--- src/rtl/pmod_dac_rx.sv ---
// pmod_dac_rx: PMOD DAC serial receiver (ports: clk, rst async high, dac_cs_n/sclk/din/ldac_n pins; input_reg, dac_value, pending, frame_valid, update_valid, frame_err, busy, frame_cnt/err_cnt counters enabled by PMOD_DAC_RX_STATS_EN)
module pmod_dac_rx #(
  parameter int DATA_WIDTH  = 16,
  parameter int SYNC_STAGES = 2
) (
  input  logic                  clk,
  input  logic                  rst,
  input  logic                  dac_cs_n,
  input  logic                  dac_sclk,
  input  logic                  dac_din,
  input  logic                  dac_ldac_n,
  output logic [DATA_WIDTH-1:0] input_reg,
  output logic [DATA_WIDTH-1:0] dac_value,
  output logic                  pending,
  output logic                  frame_valid,
  output logic                  update_valid,
  output logic                  frame_err,
  output logic                  busy,
  output logic [15:0]           frame_cnt,
  output logic [15:0]           err_cnt
);
  localparam int CW = $clog2(DATA_WIDTH + 2);
  localparam logic [CW-1:0] CNT_MAX = CW'(DATA_WIDTH + 1);
  localparam logic [CW-1:0] CNT_OK  = CW'(DATA_WIDTH);
  localparam logic [3:0] PIN_IDLE = 4'b1001;
  localparam logic [1:0] IDLE  = 2'd0;
  localparam logic [1:0] SHIFT = 2'd1;
  localparam logic [1:0] CHECK = 2'd2;
  logic [3:0] sync [SYNC_STAGES];
  logic [2:0] hist;
  logic [SYNC_STAGES:0] rdy;
  logic [3:0] s;
  logic cs_fall, cs_rise, sclk_rise, ldac_fall, en;
  logic [1:0] state;
  logic [DATA_WIDTH-1:0] shift_reg;
  logic [CW-1:0] bit_cnt;
  logic good;
  assign s  = sync[SYNC_STAGES-1];
  // events stay masked until the chain has flushed its reset levels, so a pin
  // already low at reset release never looks like a fresh edge
  assign en        = rdy[SYNC_STAGES];
  assign cs_fall   = en & ~s[0] &  hist[0];
  assign cs_rise   = en &  s[0] & ~hist[0];
  assign sclk_rise = en &  s[1] & ~hist[1];
  assign ldac_fall = en & ~s[3] &  hist[2];
  assign good      = (state == CHECK) && (bit_cnt == CNT_OK);
  assign busy      = (state == SHIFT);
  always_ff @(posedge clk or posedge rst)
    if (rst) begin
      for (int i = 0; i < SYNC_STAGES; i++) sync[i] <= PIN_IDLE;
      hist <= {PIN_IDLE[3], PIN_IDLE[1], PIN_IDLE[0]};
      rdy  <= '0;
    end else begin
      sync[0] <= {dac_ldac_n, dac_din, dac_sclk, dac_cs_n};
      for (int i = 1; i < SYNC_STAGES; i++) sync[i] <= sync[i-1];
      hist <= {s[3], s[1], s[0]};
      rdy  <= {rdy[SYNC_STAGES-1:0], 1'b1};
    end
  always_ff @(posedge clk or posedge rst)
    if (rst) begin
      state        <= IDLE;
      shift_reg    <= '0;
      bit_cnt      <= '0;
      input_reg    <= '0;
      dac_value    <= '0;
      pending      <= 1'b0;
      frame_valid  <= 1'b0;
      update_valid <= 1'b0;
      frame_err    <= 1'b0;
    end else begin
      frame_valid  <= good;
      frame_err    <= (state == CHECK) && !good;
      update_valid <= ldac_fall && pending;
      if (ldac_fall && pending) dac_value <= input_reg;
      if (good) input_reg <= shift_reg;
      pending <= good ? 1'b1 : (ldac_fall ? 1'b0 : pending);
      case (state)
        IDLE:
          if (cs_fall) begin
            state     <= SHIFT;
            shift_reg <= '0;
            bit_cnt   <= '0;
          end
        SHIFT:
          if (cs_rise) state <= CHECK;
          else if (sclk_rise) begin
            shift_reg <= {shift_reg[DATA_WIDTH-2:0], s[2]};
            bit_cnt   <= (bit_cnt == CNT_MAX) ? bit_cnt : bit_cnt + 1'b1;
          end
        default: state <= IDLE;
      endcase
    end
`ifdef PMOD_DAC_RX_STATS_EN
  always_ff @(posedge clk or posedge rst)
    if (rst) begin
      frame_cnt <= '0;
      err_cnt   <= '0;
    end else begin
      if (frame_valid && frame_cnt != 16'hFFFF) frame_cnt <= frame_cnt + 1'b1;
      if (frame_err && err_cnt != 16'hFFFF) err_cnt <= err_cnt + 1'b1;
    end
`else
  assign frame_cnt = '0;
  assign err_cnt   = '0;
`endif
endmodule
--- config.mk ---
export PLATFORM = ihp-sg13g2
export DESIGN_NAME = pmod_dac_rx
export DESIGN_NICKNAME = d
export VERILOG_FILES = /design/src/rtl/pmod_dac_rx.sv
export SDC_FILE = /design/constraint.sdc
export NUM_CORES = 1
export LEC_CHECK = 0
export ABC_AREA = 1
export BUFFER_PORTS_ARGS = -buffer_cell sg13g2_buf_4
export CAP_MARGIN = 10
export CELL_PAD_IN_SITES_DETAIL_PLACEMENT = 0
export CELL_PAD_IN_SITES_GLOBAL_PLACEMENT = 1
export CORE_AREA = 18 18 155 158
export DETAILED_ROUTE_END_ITERATION = 8
export DIE_AREA = 0 0 173 176
export GPL_TIMING_DRIVEN = 0
export PLACE_DENSITY_LB_ADDON = 0.05
export SLEW_MARGIN = 40
export SYNTH_ARGS = -nofsm -noshare
export SYNTH_HDL_FRONTEND = slang
export SYNTH_SLANG_ARGS = --single-unit
--- constraint.sdc ---
create_clock -name clk -period 2.02 [get_ports clk]
set_clock_uncertainty 0.2 [all_clocks]
set_input_delay 0.202 -clock clk [delete_from_list [all_inputs] [get_ports clk]]
set_output_delay 0.202 -clock clk [all_outputs]
set_load 0.05 [all_outputs]
==> impl_metrics.sql, run 1 <==
INSERT INTO impl_metrics (metric_group, metric, value, unit) VALUES
('worst_setup_path', 'critical_path.max_stage_delay', '250', 'ps'),
('sta', 'report.final.hold_viol_count', '0', ''),
('sta', 'fin_crit_sh', '82.7', '%'),
('floorplan', 'die_w', '173', 'µm'),
('outcome', 'outcome', 'finished with violations', ''),
('floorplan', 'starting_utilization_of_the_core_area', '29.7', '%'),
('run', 'maxCapViolations', '0', ''),
('worst_setup_path', 'required', '1620', 'ps'),
('sta', 'tns', '0', 'ps'),
('outcome', 'failed_checks', 'fanout limit', ''),
('worst_setup_path', 'critPathMostFrequentCell', 'sg13g2_buf_4', ''),
('clocking', 'worst_setup_hold_path_clk_slew', '30', 'ps'),
('floorplan', 'floorplan.tapcells', '0', ''),
('sta', 'timing.slew.headroom', '90.3', '%'),
('power_and_ir_drop', 'power', '3.32', 'mW'),
('synthesis', 'post_synth_instance_area', '5500', 'µm²'),
('sta', 'timing_worst_slew_pin_value', '243', 'ps'),
('synthesis', 'synthesis.instances', '284', ''),
('floorplan', 'placeableCoreArea', '18600', 'µm²'),
('power_and_ir_drop', 'worst_ir_drop_vdd', '0.00535', 'V'),
('final_layout', 'insertedDiodeCount', '0', ''),
('clocking', 'cts-hold-fix-buffers', '9', ''),
('grt', 'number_of_antenna_violations_at_the_first_check_in_global_routing', '0', ''),
('final_layout', 'flow.area_growth_from_synthesis', '28.7', '%'),
('routing', 'detailedRoute.firstIterationViolations', '69', ''),
('power_and_ir_drop', 'pwr_density_cell', '468', 'nW/µm²'),
('worst_setup_path', 'crit-reg2reg-capture', 'shift_reg[5]$_DFFE_PP0P_', ''),
('clocking', 'postCtsSetupRepairBufs', '0', ''),
('synthesis', 'netlist_top_cells_area', 'sg13g2_dfrbpq_1 (65%), sg13g2_o21ai_1 (5.8%), sg13g2_mux2_1 (5.3%)', ''),
('routing', 'wl_per_cell', '24.7', 'µm'),
('floorplan', 'ios', '75', ''),
('clocking', 'worstSkewPairLatency', '330', 'ps'),
('synthesis', 'syn_avg_cell_area', '19.4', 'µm²'),
('routing', 'num_vias', '2080', ''),
('worst_setup_path', 'startpoint_type', 'register', ''),
('place', 'routability_congestion_estimate_from_global_placement', '0.484', ''),
('sta', 'setup_viol_count_final', '0', ''),
('floorplan', 'dieHeight', '176', 'µm'),
('grt', 'grt_max_degree', '17', ''),
('final_layout', 'nets', '414', ''),
('sta', 'report.final.slew_viol_count', '0', ''),
('synthesis', 'post_synth_num_cell_types', '23', ''),
('synthesis', 'synth_seq_cells', '73', ''),
('floorplan', 'placementRows', '36', ''),
('sta', 'rsz0062_at_grt', 'no', ''),
('floorplan', 'dieArea', '30400', 'µm²'),
('synthesis', 'ys.warnings.count', '1', ''),
('sta', 'fanout_violations', '1', ''),
('clocking', 'clock_tree.htree_level_count', '4', ''),
('routing', 'drc', '0', ''),
('grt', 'grt_overflow_total', '0', ''),
('synthesis', 'synthDominantAreaCellType', 'sg13g2_dfrbpq_1', ''),
('final_layout', 'mostFrequentLayoutCells', 'sg13g2_dfrbpq_1 (73), sg13g2_buf_1 (55), sg13g2_buf_4 (45)', ''),
('clocking', 'cts_tree', 'built', ''),
('routing', 'antenna_violating_nets_post_route', '0', ''),
('final_layout', 'most_frequent_standard_cell_in_the_layout_excluding_fill_and_tap_cells', 'sg13g2_dfrbpq_1', ''),
('sta', 'min_period', '1670', 'ps'),
('clocking', 'tritoncts_num_sinks', '73', ''),
('routing', 'routed_wire_length', '10.2', 'mm'),
('worst_setup_path', 'crit_chain', 'inv_1, nor2_2, buf_4, buf_1, buf_4', ''),
('grt', 'grt.total_usage', '4.81', '%'),
('worst_setup_path', 'worst_reg2reg_path_depth', '8', ''),
('worst_setup_path', 'ff2ff_setup_slack', '590', 'ps'),
('sta', 'clock.fmax', '598', 'MHz'),
('grt', 'global_route_wire_length_before_repair', '16.0', 'mm'),
('place', 'port-buffer-count', '42', ''),
('worst_setup_path', 'worst_ep_arrival_time', '1270', 'ps'),
('worst_setup_path', 'cp_slowest_cell', 'sg13g2_dfrbpq_1', ''),
('clocking', 'cts_root_buf', 'sg13g2_buf_4', ''),
('worst_setup_path', 'worst-setup-path-type', 'register to primary output', ''),
('clocking', 'numCtsBuffers', '17', '');
==> final cells by class <==
class | count | area (µm²)
plain buffers | 42 | 392
clock buffers | 17 | 392
clock inverters | 7 | 38.1
fillers | 1143 | 11500
inverters | 34 | 196
multi-input cells | 133 | 1330
flip-flops and latches | 73 | 3580
tie cells | 33 | 240
repair buffers | 74 | 924
==> through the flow <==
step	util [%]	std cells	setup WS (ps)	area, µm²	hold slack [ps]
CTS	38.2	413	297	7080	6.94
global route	38.2	413	197	7080	14.6
finish	38.2	413	349	7080	5.84
global placement	34.2	357	-562	6340	-15.9
floorplan	-	315	139	5730	-16.4
detailed placement	35.1	380	494	6510	-15.8
==> cells in the mapped netlist, drive strengths merged <==
cell,number
tielo,1
nor2b,3
inv,34
nand2b,2
a21oi,2
nand2,42
dfrbpq,73
nor3,4
nor4,1
buf,42
tiehi,1
o21ai,35
mux2,16
nand3,20
nor2,8
==> kinds of logic after synthesis <==
group / Yosys count / share of synthesized area [%]
and+or+nand+nor: 80 / 12.7
buffers and inverters: 76 / 10.7
DFF: 73 / 65.0
AOI/OAI and AO/OA: 37 / 6.10
muxes: 16 / 5.27
other: 2 / 0.264
==> routing by layer <==
layer	share of wire, %	wire length [µm]	GRT usage [%]	up-vias
Metal5	0	0	0	-
Metal3	47	4810	8.24	4
Metal2	52	5350	11.3	921
Metal1	-	-	-	1155
Metal4	0.34	35	0	0
==> how the worst max path moves through the flow <==
stage | start | end | cells after the start
global placement | rst | input_reg[4]$_DFFE_PP0P_ | 2
detailed placement | rst | sync[5]$_DFF_PP0_ | 6
CTS | state[0]$_DFFE_PP0P_ | busy | 5
floorplan | rst | bit_cnt[0]$_DFFE_PP0P_ | 1
finish | state[0]$_DFFE_PP0P_ | busy | 5
global route | state[0]$_DFFE_PP0P_ | busy | 5
==> worst max-delay path, delay by kind of cell (launching register included) <==
| kind | cells | cell delay [ps] |
|---|---|---|
| buf+inv | 4 | 570 |
| flops | 1 | 250 |
| simple gates | 1 | 120 |
==> power breakdown <==
group          internal [mW]  switching [mW]
logic                 0.0841           0.182
clock network          0.606           0.406
registers               2.01          0.0282
Note: power is estimated with default switching activity, not from simulation.
==> inputs of run 2 (changes only) <==
==> constraint.sdc (replaced) <==
create_clock -name clk -period 1.75 [get_ports clk]
set_clock_uncertainty 0.2 [all_clocks]
set_input_delay 0.175 -clock clk [delete_from_list [all_inputs] [get_ports clk]]
set_output_delay 0.175 -clock clk [all_outputs]
set_load 0.05 [all_outputs]
==> run 2 against run 1 <==
  * The flow finishes with violations (hold timing, fanout limit)
  * Power rose by 16%
  * Worst setup slack worse by 170 ps
  * First-iteration DRC count is 14% lower
  * Sequential share of layout area is essentially flat
  * Cell count did not move
  * Critical path type unchanged
  * Critical path depth did not move
  * Largest power group unchanged
  * Die area did not move
  * Highest routed layer unchanged
  * Core utilization about the same
  * Largest cell class unchanged
  * Via count fell by 1.3%
  * Worst hold slack lost 8.5 ps
  * Non-clock buffer count stayed put
  * Flip-flop and latch count did not move
==> impl_metrics.sql, run 2 (same netlist as run 1, synthesis figures left out) <==
INSERT INTO impl_metrics (metric_group, metric, value, unit) VALUES
('clocking', 'clock_tree.htree_level_count', '4', ''),
('grt', 'global_route_wire_length_before_repair', '16.2', 'mm'),
('routing', 'wl_per_cell', '25.1', 'µm'),
('power_and_ir_drop', 'worst_ir_drop_vdd', '0.00710', 'V'),
('worst_setup_path', 'startpoint_type', 'register', ''),
('routing', 'num_vias', '2054', ''),
('routing', 'antenna_violating_nets_post_route', '0', ''),
('worst_setup_path', 'cp_slowest_cell', 'sg13g2_dfrbpq_1', ''),
('routing', 'drtPass1Iterations', '3', ''),
('floorplan', 'dieArea', '30400', 'µm²'),
('clocking', 'worstSkewPairLatency', '340', 'ps'),
('clocking', 'worst_setup_hold_path_clk_slew', '30', 'ps'),
('place', 'dp_wirelength', '7.60', 'mm'),
('final_layout', 'stdcell_area', '7090', 'µm²'),
('routing', 'wl_metal2', '5.60', 'mm'),
('worst_setup_path', 'critPathMostFrequentCell', 'sg13g2_buf_4', ''),
('grt', 'grt_overflow_total', '0', ''),
('sta', 'min_period', '1570', 'ps'),
('routing', 'detailedRoute.firstIterationViolations', '59', ''),
('worst_setup_path', 'cp_num_buf_inv', '4', ''),
('place', 'post_dp_cell_area', '6510', 'µm²'),
('power_and_ir_drop', 'power', '3.84', 'mW'),
('run', 'maxCapViolations', '0', ''),
('place', 'routability_congestion_estimate_from_global_placement', '0.483', ''),
('sta', 'report.final.hold_viol_count', '1', ''),
('sta', 'timing_worst_slew_pin_value', '244', 'ps'),
('clocking', 'postCtsSetupRepairBufs', '0', ''),
('sta', 'setup_viol_count_final', '0', ''),
('worst_setup_path', 'crit_fanout', '8', ''),
('floorplan', 'placeableCoreArea', '18600', 'µm²'),
('final_layout', 'post-route-util', '38.2', '%'),
('worst_setup_path', 'required', '1370', 'ps'),
('outcome', 'outcome', 'finished with violations', ''),
('worst_setup_path', 'worst_ep_arrival_time', '1200', 'ps'),
('floorplan', 'die_w', '173', 'µm'),
('final_layout', 'most_frequent_standard_cell_in_the_layout_excluding_fill_and_tap_cells', 'sg13g2_dfrbpq_1', ''),
('sta', 'fanout_violations', '1', ''),
('sta', 'clock.fmax', '636', 'MHz'),
('floorplan', 'dieHeight', '176', 'µm'),
('routing', 'drc', '0', ''),
('power_and_ir_drop', 'leakage', '759', 'nW'),
('routing', 'length_of_routed_metal3_wiring', '4.76', 'mm'),
('sta', 'fin_crit_sh', '89.9', '%'),
('grt', 'vias_in_the_first_global_route', '2352', ''),
('clocking', 'cts_tree', 'built', ''),
('clocking', 'cts_root_buf', 'sg13g2_buf_4', ''),
('clocking', 'tritoncts_num_sinks', '73', ''),
('grt', 'number_of_antenna_violations_at_the_first_check_in_global_routing', '0', ''),
('sta', 'report.final.slew_viol_count', '0', ''),
('worst_setup_path', 'crit_chain', 'inv_1, nor2_2, buf_4, buf_2, buf_4', ''),
('worst_hold_path', 'hold_class', 'register to register', ''),
('clocking', 'numCtsBuffers', '17', ''),
('place', 'port-buffer-count', '42', ''),
('final_layout', 'layout-drive-gt1-share', '20.8', '%'),
('worst_setup_path', 'cpLargestDelayFamily', 'buffers and inverters', ''),
('routing', 'routed_wire_length', '10.4', 'mm'),
('worst_setup_path', 'endpoint_kind', 'primary output', ''),
('final_layout', 'insertedDiodeCount', '0', ''),
('final_layout', 'nFillCells', '1161', ''),
('grt', 'grt_max_degree', '17', ''),
('routing', 'metal4RoutedLength', '1', 'µm'),
('routing', 'per_cell_via_count_in_the_routed_design', '4.97', ''),
('grt', 'grt.total_usage', '4.86', '%'),
('sta', 'rsz0062_at_grt', 'no', ''),
('floorplan', 'floorplan.tapcells', '0', ''),
('floorplan', 'placementRows', '36', ''),
('worst_setup_path', 'critical_path.max_stage_delay', '250', 'ps'),
('sta', 'timing.slew.headroom', '90.3', '%'),
('final_layout', 'flow.area_growth_from_synthesis', '28.7', '%'),
('clocking', 'clock_tree.buffer_depth', '2', ''),
('floorplan', 'ios', '75', ''),
('sta', 'tns', '0', 'ps'),
('final_layout', 'mostFrequentLayoutCells', 'sg13g2_dfrbpq_1 (73), sg13g2_buf_1 (54), sg13g2_buf_4 (45)', ''),
('sta', 'finalHoldWorstSlack', '-2.65', 'ps'),
('final_layout', 'nets', '414', ''),
('worst_setup_path', 'worst-setup-path-type', 'register to primary output', ''),
('power_and_ir_drop', 'pwr_density_cell', '541', 'nW/µm²'),
('outcome', 'failed_checks', 'hold timing, fanout limit', ''),
('floorplan', 'starting_utilization_of_the_core_area', '29.7', '%');
[run 2: repair_timing]
action	in CTS	in global routing
resized for setup	0	1
setup endpoints to repair	0	1
hold buffers	9	0
hold endpoints to repair	9	0
[run 2: final cells by class]
| class | instances | area, µm² | area share (%) |
|---|---|---|---|
| multi-input combinational | 133 | 1330 | 18.7 |
| tie | 33 | 240 | 3.38 |
| clock inverter | 7 | 38.1 | 0.538 |
| sequential | 73 | 3580 | 50.5 |
| clock buffer | 17 | 392 | 5.53 |
| inverter | 34 | 198 | 2.79 |
| buffer | 42 | 392 | 5.53 |
| timing repair buffer | 74 | 925 | 13.1 |
[run 2: routing by layer]
layer / part of all wire, % / vias up / track usage (%)
Metal3: 46 / 2 / 7.99
Metal2: 54 / 898 / 11.9
Metal4: 0.0097 / 0 / 0
Metal5: 0 / - / 0
Metal1: - / 1154 / -
[run 2: path summary, 6_finish.rpt]
check                                     start  slack, ps  cells past startpoint                         to
setup reg to reg               rdy[2]$_DFF_PP0_        310                      8   shift_reg[5]$_DFFE_PP0P_
max in group asynchronous                   rst        880                      5   shift_reg[0]$_DFFE_PP0P_
min in group asynchronous                   rst         10                      3  input_reg[14]$_DFFE_PP0P_
setup / recovery           state[0]$_DFFE_PP0P_        180                      5                       busy
hold reg to reg               sync[6]$_DFF_PP0_         -3                      0             s[2]$_DFF_PP0_
hold / removal                sync[6]$_DFF_PP0_         -3                      0             s[2]$_DFF_PP0_
[run 2: worst register-to-register path: cells and delay by family (launching register included)]
kind	cells	stage delay (ps)
buffers and inverters	3	330
AND/OR/NAND/NOR	4	500
flip-flops	1	210
AO/OA/AOI/OAI	1	70
[run 2: through the flow]
| step | std cells | worst slack, ps |
|---|---|---|
| final | 413 | 177 |
| after global routing | 413 | 48.9 |
| after CTS | 413 | 52.8 |
| after detailed placement | 380 | 309 |
| after global placement | 357 | 99.8 |
| after floorplan | 315 | 533 |
[run 2: power by group]
| part | internal [mW] | switching, mW | total, mW |
|---|---|---|---|
| registers | 2.32 | 0.0328 | 2.35 |
| logic | 0.0986 | 0.210 | 0.309 |
| clock network | 0.701 | 0.473 | 1.17 |
==> inputs of run 3 (changes only) <==
--- a/config.mk
+++ b/config.mk
@@ -10,9 +10,9 @@
 export CAP_MARGIN = 10
 export CELL_PAD_IN_SITES_DETAIL_PLACEMENT = 0
 export CELL_PAD_IN_SITES_GLOBAL_PLACEMENT = 1
-export CORE_AREA = 18 18 155 158
+export CORE_AREA = 20 20 157 160
 export DETAILED_ROUTE_END_ITERATION = 8
-export DIE_AREA = 0 0 173 176
+export DIE_AREA = 0 0 177 180
 export GPL_TIMING_DRIVEN = 0
 export PLACE_DENSITY_LB_ADDON = 0.05
 export SLEW_MARGIN = 40
==> run 3 against run 2 <==
  * The run still ends with hold timing, fanout limit unresolved
  * Flip-flop and latch count is the same
  * Cell count shrank 0.24%
  * Core utilization shrank 0.17 points
  * Largest cell class unchanged
==> impl_metrics.sql, run 3 (same netlist as run 1, synthesis figures left out) <==
INSERT INTO impl_metrics (metric_group, metric, value, unit) VALUES
('floorplan', 'dieHeight', '180', 'µm'),
('grt', 'grt_overflow_total', '0', ''),
('sta', 'min_period', '1560', 'ps'),
('power_and_ir_drop', 'register_share_of_total_power', '61.5', '%'),
('routing', 'per_cell_via_count_in_the_routed_design', '4.92', ''),
('place', 'routability_congestion_estimate_from_global_placement', '0.515', ''),
('power_and_ir_drop', 'p_clk_share', '30.5', '%'),
('worst_setup_path', 'crit_chain', 'inv_1, nor2_2, buf_4, buf_2, buf_4', ''),
('worst_setup_path', 'startpoint_type', 'register', ''),
('final_layout', 'layout-drive-gt1-share', '20.9', '%'),
('power_and_ir_drop', 'worst_ir_drop_vdd', '0.00520', 'V'),
('clocking', 'worstSkewPairLatency', '330', 'ps'),
('power_and_ir_drop', 'combPwrFrac', '8.0', '%'),
('routing', 'num_vias', '2029', ''),
('clocking', 'worst_setup_hold_path_clk_slew', '30', 'ps'),
('sta', 'timing_worst_slew_pin_value', '238', 'ps'),
('clocking', 'numCtsBuffers', '17', ''),
('worst_setup_path', 'worstReg2RegStart', 'state[0]$_DFFE_PP0P_', ''),
('worst_hold_path', 'worstHoldEndpoint', 's[2]$_DFF_PP0_', ''),
('clocking', 'postCtsSetupRepairBufs', '0', ''),
('routing', 'drtPass1Iterations', '3', ''),
('routing', 'wl_per_cell', '25.1', 'µm'),
('final_layout', 'insertedDiodeCount', '0', ''),
('sta', 'setup_ws', '189', 'ps'),
('clocking', 'cts_root_buf', 'sg13g2_buf_4', ''),
('sta', 'rsz0062_at_grt', 'no', ''),
('worst_setup_path', 'cp_slowest_cell', 'sg13g2_dfrbpq_1', ''),
('routing', 'routed_wire_length', '10.4', 'mm'),
('grt', 'grt_max_degree', '17', ''),
('power_and_ir_drop', 'power.internal', '3.12', 'mW'),
('final_layout', 'flow.area_growth_from_synthesis', '28.6', '%'),
('final_layout', 'most_frequent_standard_cell_in_the_layout_excluding_fill_and_tap_cells', 'sg13g2_dfrbpq_1', ''),
('sta', 'tns', '0', 'ps'),
('worst_hold_path', 'hold_class', 'register to register', ''),
('floorplan', 'ios', '75', ''),
('routing', 'metal4RoutedLength', '5', 'µm'),
('floorplan', 'starting_utilization_of_the_core_area', '29.6', '%'),
('floorplan', 'die_w', '177', 'µm'),
('place', 'dp_worst_setup_slack', '331', 'ps'),
('place', 'dp_wirelength', '7.82', 'mm'),
('sta', 'clock.fmax', '641', 'MHz'),
('clocking', 'tritoncts_num_sinks', '73', ''),
('routing', 'length_of_routed_metal3_wiring', '4.69', 'mm'),
('sta', 'timing.slew.headroom', '90.5', '%'),
('power_and_ir_drop', 'leakage', '761', 'nW'),
('worst_setup_path', 'crit_startpoint', 'state[0]$_DFFE_PP0P_', ''),
('routing', 'antenna_violating_nets_post_route', '0', ''),
('power_and_ir_drop', 'switching_share', '18.5', '%'),
('routing', 'drc', '0', ''),
('worst_setup_path', 'worst_ep_arrival_time', '1190', 'ps'),
('final_layout', 'nets', '413', ''),
('clocking', 'cts_tree', 'built', ''),
('worst_setup_path', 'endpoint_kind', 'primary output', ''),
('floorplan', 'floorplan.tapcells', '0', ''),
('clocking', 'clock_tree.buffer_depth', '2', ''),
('floorplan', 'placeableCoreArea', '18600', 'µm²'),
('outcome', 'failed_checks', 'hold timing, fanout limit', ''),
('final_layout', 'nFillCells', '1184', ''),
('sta', 'fin_crit_sh', '89.2', '%'),
('grt', 'vias_in_the_first_global_route', '2363', ''),
('worst_setup_path', 'worst-setup-path-type', 'register to primary output', ''),
('sta', 'report.final.hold_viol_count', '1', ''),
('floorplan', 'placementRows', '36', ''),
('worst_setup_path', 'crit-reg2reg-capture', 'shift_reg[4]$_DFFE_PP0P_', ''),
('worst_setup_path', 'worst_reg2reg_path_depth', '8', ''),
('worst_setup_path', 'crit_fanout', '8', ''),
('worst_setup_path', 'critical_path.max_stage_delay', '250', 'ps'),
('sta', 'finalHoldWorstSlack', '-3.02', 'ps'),
('final_layout', 'stdcell_area', '7080', 'µm²'),
('clocking', 'clock_tree.htree_level_count', '4', ''),
('power_and_ir_drop', 'power_switching', '0.708', 'mW'),
('sta', 'setup_viol_count_final', '0', ''),
('final_layout', 'mostFrequentLayoutCells', 'sg13g2_dfrbpq_1 (73), sg13g2_buf_1 (53), sg13g2_buf_4 (45)', ''),
('outcome', 'outcome', 'finished with violations', ''),
('grt', 'grt.total_usage', '4.68', '%'),
('worst_setup_path', 'ff2ff_setup_slack', '330', 'ps'),
('sta', 'fanout_violations', '1', ''),
('power_and_ir_drop', 'pwr_density_cell', '541', 'nW/µm²'),
('place', 'post_dp_cell_area', '6500', 'µm²'),
('place', 'port-buffer-count', '42', ''),
('worst_hold_path', 'holdPathStages', '0', ''),
('worst_setup_path', 'required', '1370', 'ps'),
('floorplan', 'dieArea', '31900', 'µm²'),
('worst_hold_path', 'hp-start', 'sync[6]$_DFF_PP0_', ''),
('run', 'maxCapViolations', '0', ''),
('grt', 'number_of_antenna_violations_at_the_first_check_in_global_routing', '0', ''),
('grt', 'global_route_wire_length_before_repair', '16.3', 'mm'),
('sta', 'report.final.slew_viol_count', '0', ''),
('routing', 'detailedRoute.firstIterationViolations', '42', ''),
('routing', 'wl_metal2', '5.67', 'mm'),
('worst_setup_path', 'critPathMostFrequentCell', 'sg13g2_buf_4', '');
run 3: cell count changes in the layout (fill, tap and decap cells not counted), sizes merged:
cell	previous run	this run
buf	124	123
run 3: final cells by class:
class	count	area (µm²)	area share, %
inverters	34	198	2.79
plain buffers	42	392	5.54
repair buffers	73	918	13.0
flip-flops and latches	73	3580	50.5
multi-input cells	133	1330	18.7
tie cells	33	240	3.38
clock inverters	7	38.1	0.538
clock buffers	17	392	5.54
run 3: how the worst max path moves through the flow:
stage,to
3_3_place_gp,dac_value[7]$_DFFE_PP0P_
6_report,busy
2_1_floorplan,bit_cnt[0]$_DFFE_PP0P_
4_1_cts,busy
3_5_place_dp,shift_reg[12]$_DFFE_PP0P_
5_1_grt,busy
run 3: what timing repair did:
action | in CTS | in global routing
endpoints found under the setup margin | 0 | 1
hold buffers | 8 | 1
resized for setup | 0 | 1
hold endpoints to repair | 8 | 1
run 3: layer usage:
layer	part of all wire (%)	vias up	GRT usage, %
Metal3	45	4	7.67
Metal5	0	-	0
Metal4	0.048	0	0
Metal2	55	868	11.4
Metal1	-	1157	-
run 3: power by group through the flow:
stage	Clock, mW	Combinational [mW]	Sequential [mW]
after global placement	0	0.278	2.38
after global routing	1.28	0.341	2.36
after CTS	1.21	0.306	2.36
final	1.17	0.307	2.36
after floorplan	0	0.219	2.37
after detailed placement	0	0.294	2.38
run 3: critical path, delay by kind of cell, from the launching register on:
family / cells / cell delay, ps
and+or+nand+nor: 1 / 120
buffers and inverters: 4 / 480
DFF: 1 / 250
run 3: through the flow:
step	power, mW	util (%)	std cells
after floorplan	2.59	-	315
after global placement	2.66	34.1	357
after detailed placement	2.67	34.9	379
after CTS	3.87	37.9	411
after global routing	3.98	38.0	412
final	3.83	38.0	412
